File: config.mk
export PLATFORM = asap7
export DESIGN_NAME = cmt_trap_ctrl
export DESIGN_NICKNAME = d
export VERILOG_FILES = /design/src/rtl/cmt_trap_ctrl_pkg.sv /design/src/rtl/cmt_trap_ctrl.sv
export SDC_FILE = /design/constraint.sdc
export NUM_CORES = 1
export LEC_CHECK = 0
export BUFFER_PORTS_ARGS = -buffer_cell BUFx2_ASAP7_75t_R
export CORE_MARGIN = 2.5
export CORE_UTILIZATION = 45
export CORNER = BC
export CTS_BUF_LIST = BUFx16f_ASAP7_75t_R
export CTS_CLUSTER_SIZE = 12
export DETAILED_ROUTE_END_ITERATION = 8
export GPL_ROUTABILITY_DRIVEN = 0
export PLACE_DENSITY = 0.84
export SLEW_MARGIN = 5
export SYNTH_ARGS = -nofsm -noshare
export SYNTH_HDL_FRONTEND = slang
export SYNTH_SLANG_ARGS = --single-unit
export TNS_END_PERCENT = 100
File: constraint.sdc
# times in ps, capacitances in fF
create_clock -name clk_i -period 660 [get_ports clk_i]
set_clock_uncertainty 15 [all_clocks]
set_input_delay 33 -clock clk_i [delete_from_list [all_inputs] [get_ports clk_i]]
set_output_delay 33 -clock clk_i [all_outputs]
set_load 3 [all_outputs]
File: src/rtl/cmt_trap_ctrl_pkg.sv
// Shared types for the commit-side trap sequencer: error info record,
// pipeline busy indices and the trap FSM state encoding.
package cmt_trap_ctrl_pkg;

  localparam int unsigned XLEN     = 32;
  localparam int unsigned MCAUSE_W = 32;

  localparam int unsigned NUM_PL        = 4;
  localparam int unsigned PL_BUSY_ALU0  = 0;
  localparam int unsigned PL_BUSY_ALU1  = 1;
  localparam int unsigned PL_BUSY_LS    = 2;
  localparam int unsigned PL_BUSY_MULT  = 3;

  typedef struct packed {
    logic [XLEN-1:0]     pc;
    logic [MCAUSE_W-1:0] mcause;
    logic [XLEN-1:0]     mtval;
  } cmt_err_info_t;

  localparam cmt_err_info_t NULL_CMT_ERR_INFO = '0;

  typedef enum logic [1:0] {
    IDLE,
    DRAIN,
    FLUSH,
    REDIRECT
  } trap_state_e;

  // Direct-mode vector: mode bits of mtvec are dropped.
  function automatic logic [XLEN-1:0] trap_target(input logic [XLEN-1:0] mtvec);
    return {mtvec[XLEN-1:2], 2'b00};
  endfunction

endpackage

File: src/rtl/cmt_trap_ctrl.sv
// Trap sequencer behind commit: stall issue, drain pipes, flush, write trap
// CSRs and redirect fetch to the trap vector.
module cmt_trap_ctrl
  import cmt_trap_ctrl_pkg::*;
#(
  parameter int unsigned DrainCntW = 8,
  parameter int unsigned TrapCntW  = 16
) (
  input  logic                 clk_i,
  input  logic                 rst_ni,
  input  logic                 cmt_err_i,
  input  cmt_err_info_t        cmt_err_info_i,
  input  logic [NUM_PL-1:0]    pl_busy_i,
  input  logic                 lsu_outstanding_i,
  input  logic [XLEN-1:0]      mtvec_i,
  output logic                 issue_stall_o,
  output logic                 cmt_flush_o,
  output logic                 csr_trap_we_o,
  output logic [XLEN-1:0]      csr_mepc_o,
  output logic [MCAUSE_W-1:0]  csr_mcause_o,
  output logic [XLEN-1:0]      csr_mtval_o,
  output logic                 redir_valid_o,
  output logic [XLEN-1:0]      redir_pc_o,
  input  logic                 redir_ready_i,
  output logic                 drain_timeout_o,
  output logic [TrapCntW-1:0]  trap_cnt_o
);

  trap_state_e          state_q, state_d;
  cmt_err_info_t        info_q;
  logic [XLEN-1:0]      target_q;
  logic [DrainCntW-1:0] drain_cnt_q;
  logic                 timeout_q;
  logic [TrapCntW-1:0]  trap_cnt_q;
  logic                 pl_busy, drained, drain_expire;

  assign pl_busy = pl_busy_i[PL_BUSY_ALU0] | pl_busy_i[PL_BUSY_ALU1] |
                   pl_busy_i[PL_BUSY_LS]   | pl_busy_i[PL_BUSY_MULT];
  assign drained = ~pl_busy & ~lsu_outstanding_i;
  // Fires on the cycle the counter would step to all-ones, so DRAIN lasts
  // exactly 2**DrainCntW-1 cycles when the pipes never drain.
  assign drain_expire = (drain_cnt_q == {{(DrainCntW-1){1'b1}}, 1'b0});

  always_comb begin
    state_d = state_q;
    unique case (state_q)
      IDLE:     if (cmt_err_i) state_d = DRAIN;
      DRAIN:    if (drained || drain_expire) state_d = FLUSH;
      FLUSH:    state_d = REDIRECT;
      REDIRECT: if (redir_ready_i) state_d = IDLE;
      default:  state_d = IDLE;
    endcase
  end

  always_ff @(posedge clk_i or negedge rst_ni) begin
    if (!rst_ni) state_q <= IDLE;
    else         state_q <= state_d;
  end

  always_ff @(posedge clk_i or negedge rst_ni) begin
    if (!rst_ni) begin
      info_q   <= NULL_CMT_ERR_INFO;
      target_q <= '0;
    end else if (state_q == IDLE && cmt_err_i) begin
      info_q   <= cmt_err_info_i;
      target_q <= trap_target(mtvec_i);
    end
  end

  always_ff @(posedge clk_i or negedge rst_ni) begin
    if (!rst_ni) begin
      drain_cnt_q <= '0;
      timeout_q   <= 1'b0;
    end else begin
      if (state_q == DRAIN && state_d == DRAIN) drain_cnt_q <= drain_cnt_q + 1'b1;
      else                                      drain_cnt_q <= '0;
      if (state_q == DRAIN && !drained && drain_expire) timeout_q <= 1'b1;
    end
  end

  always_ff @(posedge clk_i or negedge rst_ni) begin
    if (!rst_ni)                                   trap_cnt_q <= '0;
    else if (state_q == FLUSH && trap_cnt_q != '1) trap_cnt_q <= trap_cnt_q + 1'b1;
  end

  assign issue_stall_o   = (state_q != IDLE);
  assign cmt_flush_o     = (state_q == FLUSH);
  assign csr_trap_we_o   = (state_q == FLUSH);
  assign redir_valid_o   = (state_q == REDIRECT);
  assign redir_pc_o      = target_q;
  assign csr_mepc_o      = info_q.pc;
  assign csr_mcause_o    = info_q.mcause;
  assign csr_mtval_o     = info_q.mtval;
  assign drain_timeout_o = timeout_q;
  assign trap_cnt_o      = trap_cnt_q;

endmodule

# Yosys cells after proc, flatten, opt, wreduce, memory -nomap -nowiden
# Cells that the tools add are included.
# word_totals
regBits	153
in_bits	137
output_inout_bits	149
wordCells	36
# classes
add_sub_neg	2
n_eq_ne	6
mux	5
n_bitwise	6
reduce_logical	9
# op_table
cell	n
$add 16x1->16 const B	1
$ne 16x16->1 const B	1
$add 8x1->8 const B	1
$eq 8x8->1 const B	1
$mux 8	1
$pmux 2 s4	1
$mux 2	3
$logic_and 1x1->1	5
$eq 2x1->1 const B	2
$eq 2x2->1 const B	2
$or 1x1->1	3
$logic_not 2->1	1
$not 1->1	2
$reduce_bool 2->1	1
$and 1x1->1	1
$logic_not 1->1	1
$logic_or 1x1->1	1

# Longest topological paths before layout
# Gate-level depths: netlist of run 1.
# logic_depth
word_depth	11
ltp_mapped	7
ltp_nobuf	6

# Worst setup path after synthesis of run 1
# OpenSTA, ideal clock, no wires.
# synth_timing
kind	flip-flop to flip-flop
start	reg trap_cnt_q[1] (netlist: trap_cnt_o[1])
end	reg trap_cnt_q[10] (netlist: trap_cnt_o[10])
setup_ps	14.7
t_arrival_ps	211.1
path_slack_ps	419.2
path_stages_with_launch	6
path_buffers	0
synth_period_minus_slack_ps	240.8
cell_sequence	DFFASRHQNx1 > OR4x1 > OR4x1 > OR4x1 > OR3x1 > XNOR2x2
# synth_via
elab_chain_len	2
word_cells_on_any_way	3
# synth_lines
element	line_no	rtl
start: declaration	cmt_trap_ctrl.sv:34	logic [TrapCntW-1:0] trap_cnt_q;
start signal: assignment	cmt_trap_ctrl.sv:83	else if (state_q == FLUSH && trap_cnt_q != '1) trap_cnt_q <= trap_cnt_q + 1'b1;
branches (longest 2 deep; another with $add 16x1->16)	n/a	
# Parallel ways; which one is timed is not known.
# A chain may end at the register's enable or synchronous reset.

# Worst setup path after layout of run 1
# layout_timing
start	reg state_q[1]
end	reg info_q, in the netlist csr_mtval_o[24]
# layout_via
elab_chain_len	2
# layout_lines
element	line_no	rtl
start: declaration	cmt_trap_ctrl.sv:29	trap_state_e state_q, state_d;
start signal: assignment	cmt_trap_ctrl.sv:57	else state_q <= state_d;
$logic_not 2->1	cmt_trap_ctrl.sv:64	end else if (state_q == IDLE && cmt_err_i) begin
$logic_and 1x1->1	cmt_trap_ctrl.sv:64	
end signal: assignment	cmt_trap_ctrl.sv:65	info_q <= cmt_err_info_i;
end: declaration	cmt_trap_ctrl.sv:30	cmt_err_info_t info_q;
# No other way between the ends.

==> results of run 1 <==
==> cells by family (layout without fill, tap and decap cells) <==
group | count (synthesis) | in the layout | share of synthesized area
and+or+nand+nor | 180 | 180 | 0.165
xor gates and xnor gates | 10 | 10 | 0.0167
other | 2 | 155 | 0.000902
AOI/OAI and AO/OA | 137 | 137 | 0.127
DFF | 153 | 153 | 0.598
buffers and inverters | 184 | 599 | 0.0929
==> timing repair <==
action                                  CTS  global route
hold buffers                            127             4
endpoints found under the setup margin    0             0
endpoints found under the hold margin   128            37
==> worst min-delay path by stage <==
stage	slack, ps	end	depth (start not counted)
2_1_floorplan	1	csr_mcause_o[0]$_DFFE_PN0P_	0
3_3_place_gp	23	drain_timeout_o$_DFFE_PN0P_	1
3_5_place_dp	22	drain_timeout_o$_DFFE_PN0P_	1
4_1_cts	2	csr_mepc_o[26]$_DFFE_PN0P_	4
5_1_grt	0.04	redir_pc_o[25]$_DFFE_PN0P_	4
6_report	0.7	state_q[1]$_DFF_PN0_	4
==> flip-flops by register name, indices dropped and copies added (netlist names) <==
| register | flops |
|---|---|
| csr_mcause_o | 32 |
| state_q | 2 |
| drain_timeout_o | 1 |
| redir_pc_o | 30 |
| drain_cnt_q | 8 |
| trap_cnt_o | 16 |
| csr_mepc_o | 32 |
| csr_mtval_o | 32 |
==> layer usage <==
| layer | up-vias | track usage | wire length [um] |
|---|---|---|---|
| M2 | 4170 | 0.173 | 903 |
| M4 | 181 | 0.0511 | 451 |
| M6 | 0 | 0 | 0 |
| M1 | 2964 | - | - |
| M7 | - | 0 | 0 |
| M5 | 2 | 0.0395 | 214 |
| M3 | 747 | 0.165 | 1300 |
==> stage by stage <==
stage                     total power, mW  std cells
after global placement               1.28       1176
after detailed placement             1.29       1176
after floorplan                      1.05        819
after global routing                 1.77       1340
after CTS                            1.72       1335
final                                1.72       1340
==> synth_stat cells (all sizes together), types with 4 or more instances <==
cell,number,share of area
AND2,130,0.12
AND3,6,0.0054
AO21,123,0.11
BUF,33,0.025
DFFASRHQN,153,0.60
INV,151,0.068
NAND2,10,0.0090
OA21,5,0.0053
OAI21,6,0.0072
OR2,4,0.0036
OR3,13,0.012
OR4,10,0.011
XNOR2,8,0.013
==> cell type report <==
| type | instances | area (um^2) | share of cell area |
|---|---|---|---|
| inverters | 151 | 6.60 | 0.0465 |
| clock buffers | 17 | 5.45 | 0.0384 |
| multi-input cells | 327 | 29.9 | 0.211 |
| well taps | 106 | 3.09 | 0.0218 |
| flip-flops and latches | 153 | 58.0 | 0.409 |
| clock inverters | 15 | 1.43 | 0.0101 |
| repair buffers | 416 | 30.6 | 0.216 |
| tie cells | 155 | 6.78 | 0.0478 |
==> worst register-to-register path: cells and delay by family, from the launching register on <==
family | cells | stage delay [ps]
AOI/OAI and AO/OA | 1 | 57
DFF | 1 | 62
buffers and inverters | 1 | 66
and+or+nand+nor | 2 | 99
==> power breakdown <==
group	switching [mW]	total, mW	internal [mW]	leakage, nW
logic	0.401	0.723	0.322	44.6
registers	0.0533	0.581	0.528	17.1
clock network	0.165	0.413	0.248	6.42
==> flow_summary.yaml, run 1 <==
critical_path:
  r2r_cells: 4
  reg2reg_to: "csr_mtval_o[24]$_DFFE_PN0P_"
  cp_num_buf_inv: 1
  critPathLaunch: "state_q[1]$_DFF_PN0_"
  timing.rr.start: "state_q[1]$_DFF_PN0_"
  slowest_stage: "OR2x2"
  crit_type: "flop to flop"
  worstSetupEndpointType: "flop"
  crit_end: "csr_mtval_o[24]$_DFFE_PN0P_"
  worst-endpoint-required_ps: 673
  critical_path_depth: 4
  path_delay_family: "simple AND/OR/NAND/NOR gates"
  cp_max_fo: 67
  reg2reg_slack_ps: 337
  start_kind: "flop"
  cp.arrival_ps: 336
  cpPeakStageDelay_ps: 68
  crit_path_cell_trace: "NAND2x1 > OR2x2 > BUFx3 > AO21x1"
yosys:
  synthArstFlopShare: 1.00
  yosysSeqAreaShare: 0.598
  ys_ff_latch: 153
  syn_area_per_cell_um2: 0.146
  synth_cells: 666
  synth.distinct_cells: 21
  yosys_most_used_dff: "DFFASRHQNx1"
  synth_warnings: 1
  synth_area_um2: 97.0
grt:
  grt_max_degree: 93
  grt_pass1_wl_um: 4250
  overflow: 0
  track_usage: 0.0868
  grt_pass1_vias: 7642
run:
  maxCapViolCount: 0
die:
  start_util: 0.463
  ios: 286
  die_h_um: 19.7
  rows: 53
  die_w_um: 19.7
  core-area_um2: 209
  dieArea_um2: 387
timing:
  slew_violations: 0
  tns_ps: 0
  final.min_clock_period_ps: 323
  rsz0062_at_grt: "false"
  period_share: 0.489
  timing.slew.headroom: 0.274
  hold_viol_final: 0
  setup_viol: 0
  max_freq_mhz: 3100
  hold_ws_ps: 0.679
  worstMarginPinSlew_ps: 232
  fin_ws_ps: 337
cts:
  clk_pin_slew_ps: 10
  cts_max_level: 4
  clock_path_buffers: 2
  root_buffer: "BUFx16f"
  cts_sinks: 153
  cts_tree: "done"
  cts_setup_buffers: 0
  cts_buffers: 17
  insertion_delay_ps: 52
  cts-resized-gates: 0
placement:
  dpl_cell_area_um2: 125
  pre_cts_slack_ps: 352
  place_hpwl_um: 2050
  io_buffers: 281
cells_and_area:
  final_cell_mix: "411 x BUFx2, 153 x INVx1, 153 x DFFASRHQNx1, 153 x TIEHIx1, 130 x AND2x2"
  postLayoutCoreUtil: 0.678
  area_growth_pct: 46.3
  final_common_cell: "BUFx2"
  fill_cells: 965
  drive_above_1_share: 0.482
  final_area_um2: 142
  final_nets: 1358
  n_antenna_cell: 0
routing:
  drc: 0
  wl_um: 2870
  post_drt_wl_per_cell_um: 2.14
  dr_total_vias: 8064
  drtIter0Drc: 257
  final_antenna_net_count: 0
  first_pass_iters: 4
  via_per_inst: 6.02
worst_hold_path:
  min_from: "redir_ready_i"
  holdCritPathClass: "input port to flop"
power:
  pwr_density_cell_mw_per_mm2: 12100
  leakage_nw: 68.1
  ir_worst_vdd_uv: 3520
status:
  status: "finished clean"
(Power assumes the default switching activity.)
==> run 2: changes to the inputs <==
--- a/config.mk
+++ b/config.mk
@@ -13,7 +13,7 @@
 export CTS_CLUSTER_SIZE = 12
 export DETAILED_ROUTE_END_ITERATION = 8
 export GPL_ROUTABILITY_DRIVEN = 0
-export PLACE_DENSITY = 0.84
+export PLACE_DENSITY = 0.87
 export SLEW_MARGIN = 5
 export SYNTH_ARGS = -nofsm -noshare
 export SYNTH_HDL_FRONTEND = slang
==> constraint.sdc (replaced) <==
# times in ps, capacitances in fF
create_clock -name clk_i -period 260 [get_ports clk_i]
set_clock_uncertainty 15 [all_clocks]
set_input_delay 13 -clock clk_i [delete_from_list [all_inputs] [get_ports clk_i]]
set_output_delay 13 -clock clk_i [all_outputs]
set_load 3 [all_outputs]
==> flow_summary.yaml, run 2 (synthesis gave the netlist of run 1 again) <==
die:
  core-area_um2: 209
  die_w_um: 19.7
  start_util: 0.463
  ios: 286
  die_h_um: 19.7
  dieArea_um2: 387
  rows: 53
routing:
  dr_total_vias: 9406
  wl_m4_um: 491
  drt-m2-wl_um: 961
  drtIter0Drc: 241
  drc: 0
  top_layer: "M5"
  via_per_inst: 5.96
  post_drt_wl_per_cell_um: 2.19
  wl_m3_um: 1740
  first_pass_iters: 4
  final_antenna_net_count: 0
  wl_um: 3460
cts:
  cts_sinks: 153
  cts_setup_buffers: 0
  clock_path_buffers: 2
  cts_tree: "done"
  root_buffer: "BUFx16f"
  clk_pin_slew_ps: 12
  insertion_delay_ps: 47
  cts-resized-gates: 0
  cts_buffers: 17
  cts_hold_buf: 244
  cts_max_level: 4
power:
  leakage_nw: 80.4
  ir_worst_vdd_uv: 9170
  pwr_density_cell_mw_per_mm2: 28400
timing:
  slew_violations: 0
  fin_ws_ps: 12.8
  worstMarginPinSlew_ps: 128
  timing.slew.headroom: 0.599
  max_freq_mhz: 4050
  hold_viol_final: 0
  tns_ps: 0
  setup_viol: 0
  final.min_clock_period_ps: 247
  rsz0062_at_grt: "false"
  period_share: 0.951
run:
  maxCapViolCount: 0
placement:
  io_buffers: 281
  pre_cts_slack_ps: 19.6
  place_hpwl_um: 2100
cells_and_area:
  multi_input_area_um2: 29.9
  final_common_cell: "BUFx2"
  area_growth_pct: 63.8
  fill_cells: 750
  final_cell_mix: "641 x BUFx2, 153 x DFFASRHQNx1, 153 x TIEHIx1"
  drive_above_1_share: 0.566
  ff_latch_area_um2: 58.0
  final_nets: 1596
  n_antenna_cell: 0
worst_hold_path:
  holdCritPathClass: "input port to flop"
critical_path:
  worst-endpoint-required_ps: 276
  cp_common_cell: "OR4x1"
  slowest_stage: "DFFASRHQNx1"
  cpPeakStageDelay_ps: 45
  worstSetupEndpointType: "flop"
  crit_type: "flop to flop"
  cp.arrival_ps: 264
  crit_path_cell_trace: "OR4x1 > OR4x1 > OR4x1 > OR3x1 > XNOR2x2"
  start_kind: "flop"
  cp_max_fo: 5
status:
  status: "finished clean"
grt:
  grt_max_degree: 68
  overflow: 0
  track_usage: 0.0964
  grt_pass1_vias: 8348
  grt_pass1_wl_um: 4650
-- run 2: cell count changes in the layout (fill, tap and decap cells not counted), sizes merged --
cell	delta
BUF	+238
CKINVDC	-1
-- run 2: path summary, 6_finish.rpt --
path / from / to / slack [ps] / cells after the start
setup / recovery: trap_cnt_o[2]$_DFFE_PN0P_ / trap_cnt_o[10]$_DFFE_PN0P_ / 13 / 5
hold / removal: pl_busy_i[0] / state_q[1]$_DFF_PN0_ / 1 / 5
setup reg to reg: trap_cnt_o[2]$_DFFE_PN0P_ / trap_cnt_o[10]$_DFFE_PN0P_ / 13 / 5
hold reg to reg: drain_timeout_o$_DFFE_PN0P_ / drain_timeout_o$_DFFE_PN0P_ / 23 / 1
max in group asynchronous: rst_ni / trap_cnt_o[11]$_DFFE_PN0P_ / 181 / 5
min in group asynchronous: rst_ni / state_q[0]$_DFF_PN0_ / 6 / 5
-- run 2: area by class of cell --
| class | count | area share |
|---|---|---|
| tie cells | 155 | 0.0426 |
| well taps | 106 | 0.0194 |
| clock inverters | 14 | 0.00633 |
| flip-flops and latches | 153 | 0.365 |
| clock buffers | 17 | 0.0343 |
| repair buffers | 654 | 0.303 |
| multi-input cells | 327 | 0.188 |
| inverters | 151 | 0.0415 |
-- run 2: critical path, delay by kind of cell, from the launching register on --
kind | cells | cell delay (ps)
xor+xnor | 1 | 22
simple gates | 4 | 147
flops | 1 | 45
-- run 2: routing by layer --
layer | track usage | up-vias
M5 | 0.0492 | 0
M1 | - | 3438
M7 | 0 | -
M3 | 0.193 | 885
M2 | 0.176 | 4887
M6 | 0 | 0
M4 | 0.0562 | 196
-- run 2: stage by stage --
| step | util | power, mW | hold slack [ps] | cells | area [um^2] |
|---|---|---|---|---|---|
| global placement | 0.603 | 3.25 | 11.7 | 1185 | 126 |
| finish | 0.759 | 4.52 | 1.29 | 1577 | 159 |
| detailed placement | 0.603 | 3.27 | 12.0 | 1185 | 126 |
| global route | 0.759 | 4.64 | 0.0341 | 1577 | 159 |
| CTS | 0.718 | 4.41 | -23.8 | 1460 | 150 |
| floorplan | - | 2.66 | -18.9 | 819 | 104 |
-- run 2: report_power, final --
| group | switching [mW] | leakage [nW] | internal (mW) |
|---|---|---|---|
| Clock | 0.401 | 6.21 | 0.620 |
| Sequential | 0.139 | 17.1 | 1.34 |
| Combinational | 1.10 | 57.1 | 0.919 |
| Total | 1.64 | 80.4 | 2.88 |
==> run 3: changes to the inputs <==
--- a/config.mk
+++ b/config.mk
@@ -6,7 +6,7 @@
 export NUM_CORES = 1
 export LEC_CHECK = 0
 export BUFFER_PORTS_ARGS = -buffer_cell BUFx2_ASAP7_75t_R
-export CORE_MARGIN = 2.5
+export CORE_MARGIN = 0.5
 export CORE_UTILIZATION = 45
 export CORNER = BC
 export CTS_BUF_LIST = BUFx16f_ASAP7_75t_R
@@ -14,6 +14,7 @@
 export DETAILED_ROUTE_END_ITERATION = 8
 export GPL_ROUTABILITY_DRIVEN = 0
 export PLACE_DENSITY = 0.87
+export RECOVER_POWER = 100
 export SLEW_MARGIN = 5
 export SYNTH_ARGS = -nofsm -noshare
 export SYNTH_HDL_FRONTEND = slang
==> flow_summary.yaml, run 3 (synthesis gave the netlist of run 1 again) <==
status:
  status: "finished clean"
cts:
  cts_sinks: 153
  cts_tree: "done"
  clock_path_buffers: 2
  cts_max_level: 4
  clk_pin_slew_ps: 10
  root_buffer: "BUFx16f"
  cts-resized-gates: 0
  insertion_delay_ps: 46
  cts_buffers: 17
critical_path:
  cp_max_fo: 5
  worst-endpoint-required_ps: 275
  worstSetupEndpointType: "flop"
  r2r_cells: 5
  start_kind: "flop"
  reg2reg_to: "trap_cnt_o[10]$_DFFE_PN0P_"
  cp_num_buf_inv: 0
  reg2reg_slack_ps: 11
  cp.arrival_ps: 264
  cp_common_cell: "OR4x1"
  crit_path_cell_trace: "OR4x1 > OR4x1 > OR4x1 > OR3x1 > XNOR2x2"
  slowest_stage: "DFFASRHQNx1"
  timing.rr.start: "trap_cnt_o[2]$_DFFE_PN0P_"
  crit_type: "flop to flop"
  cpPeakStageDelay_ps: 46
  path_delay_family: "simple AND/OR/NAND/NOR gates"
die:
  die_h_um: 15.7
  die_w_um: 15.7
  dieArea_um2: 246
  rows: 54
  ios: 286
  core-area_um2: 213
  start_util: 0.455
timing:
  worstMarginPinSlew_ps: 208
  period_share: 0.957
  timing.slew.headroom: 0.351
  final.min_clock_period_ps: 249
  setup_viol: 0
  tns_ps: 0
  slew_violations: 0
  rsz0062_at_grt: "false"
  max_freq_mhz: 4020
  hold_viol_final: 0
worst_hold_path:
  min_from: "cmt_err_info_i[87]"
  holdPathEnd: "csr_mepc_o[23]$_DFFE_PN0P_"
  holdCritPathClass: "input port to flop"
  min_path_cells: 5
routing:
  post_drt_wl_per_cell_um: 1.86
  dr_total_vias: 9637
  via_per_inst: 6.02
  first_pass_iters: 4
  final_antenna_net_count: 0
  wl_um: 2980
  drtIter0Drc: 236
  drc: 0
power:
  ir_worst_vdd_uv: 9090
  pwr_density_cell_mw_per_mm2: 28000
  leakage_nw: 81.6
cells_and_area:
  n_antenna_cell: 0
  drive_above_1_share: 0.572
  final_nets: 1618
  postLayoutCoreUtil: 0.753
  final_cell_mix: "671 x BUFx2, 153 x DFFASRHQNx1, 153 x TIEHIx1"
  fill_cells: 790
  ff_latch_area_um2: 58.0
  area_growth_pct: 65.6
  final_common_cell: "BUFx2"
  multi_input_area_um2: 29.9
placement:
  place_hpwl_um: 1560
  io_buffers: 281
run:
  maxCapViolCount: 0
grt:
  overflow: 0
  track_usage: 0.129
  grt_pass1_vias: 8573
  grt_max_degree: 54
  grt_pass1_wl_um: 4050
==> run 3: worst max-delay path by stage <==
stage,startpoint,to,slack (ps),depth (start not counted)
4_1_cts,trap_cnt_o[2]$_DFFE_PN0P_,trap_cnt_o[10]$_DFFE_PN0P_,14,5
3_5_place_dp,trap_cnt_o[2]$_DFFE_PN0P_,trap_cnt_o[10]$_DFFE_PN0P_,19,5
6_report,trap_cnt_o[2]$_DFFE_PN0P_,trap_cnt_o[10]$_DFFE_PN0P_,11,5
3_3_place_gp,trap_cnt_o[2]$_DFFE_PN0P_,trap_cnt_o[10]$_DFFE_PN0P_,22,5
2_1_floorplan,trap_cnt_o[1]$_DFFE_PN0P_,trap_cnt_o[10]$_DFFE_PN0P_,19,5
5_1_grt,state_q[1]$_DFF_PN0_,csr_mepc_o[26]$_DFFE_PN0P_,7,5
==> run 3: where the power goes <==
group | switching (mW) | total, mW | internal, mW | leakage [nW]
sequential | 0.141 | 1.48 | 1.34 | 17.1
combinational | 1.08 | 2.00 | 0.923 | 58.3
clock | 0.403 | 1.02 | 0.620 | 6.23
==> run 3: routing by layer <==
metal	vias to the layer above	share of wire	wire, um	GRT usage
M2	5065	0.28	825	0.254
M4	197	0.12	370	0.0424
M5	0	0.058	174	0.0592
M6	0	0	0	0
M1	3481	-	-	-
M7	-	0	0	0
M3	894	0.54	1610	0.277
==> run 3: worst reg2reg max path, stage delays in order (launching register included) <==
cell and delay [ps]:
DFFASRHQNx1 46, OR4x1 38, OR4x1 41, OR4x1 42, OR3x1 27, XNOR2x2 22
==> run 3: repair_timing <==
item / 4_1_cts / 5_1_grt
setup buffers: 0 / 0
hold buffers: 245 / 134
hold endpoints to repair: 181 / 50
==> run 3: final cells by class <==
cell class / count / area share
tap: 108 / 0.0196
clock buffer: 17 / 0.0339
tie: 155 / 0.0422
clock inverter: 13 / 0.00744
inverter: 151 / 0.0411
multi-input combinational: 327 / 0.186
sequential: 153 / 0.361
timing repair buffer: 676 / 0.309
==> run 3: per-stage QoR <==
step / cells / total power [mW] / setup WS (ps) / hold slack (ps) / instance area (um^2)
after global placement: 1191 / 3.22 / 22.1 / 22.8 / 127
final: 1600 / 4.51 / 11.2 / 3.23 / 161
after global routing: 1600 / 4.61 / 6.72 / 1.26 / 161
after CTS: 1466 / 4.38 / 14.4 / -24.0 / 151
after detailed placement: 1191 / 3.24 / 18.6 / 22.5 / 127
after floorplan: 819 / 2.66 / 19.2 / -18.9 / 104
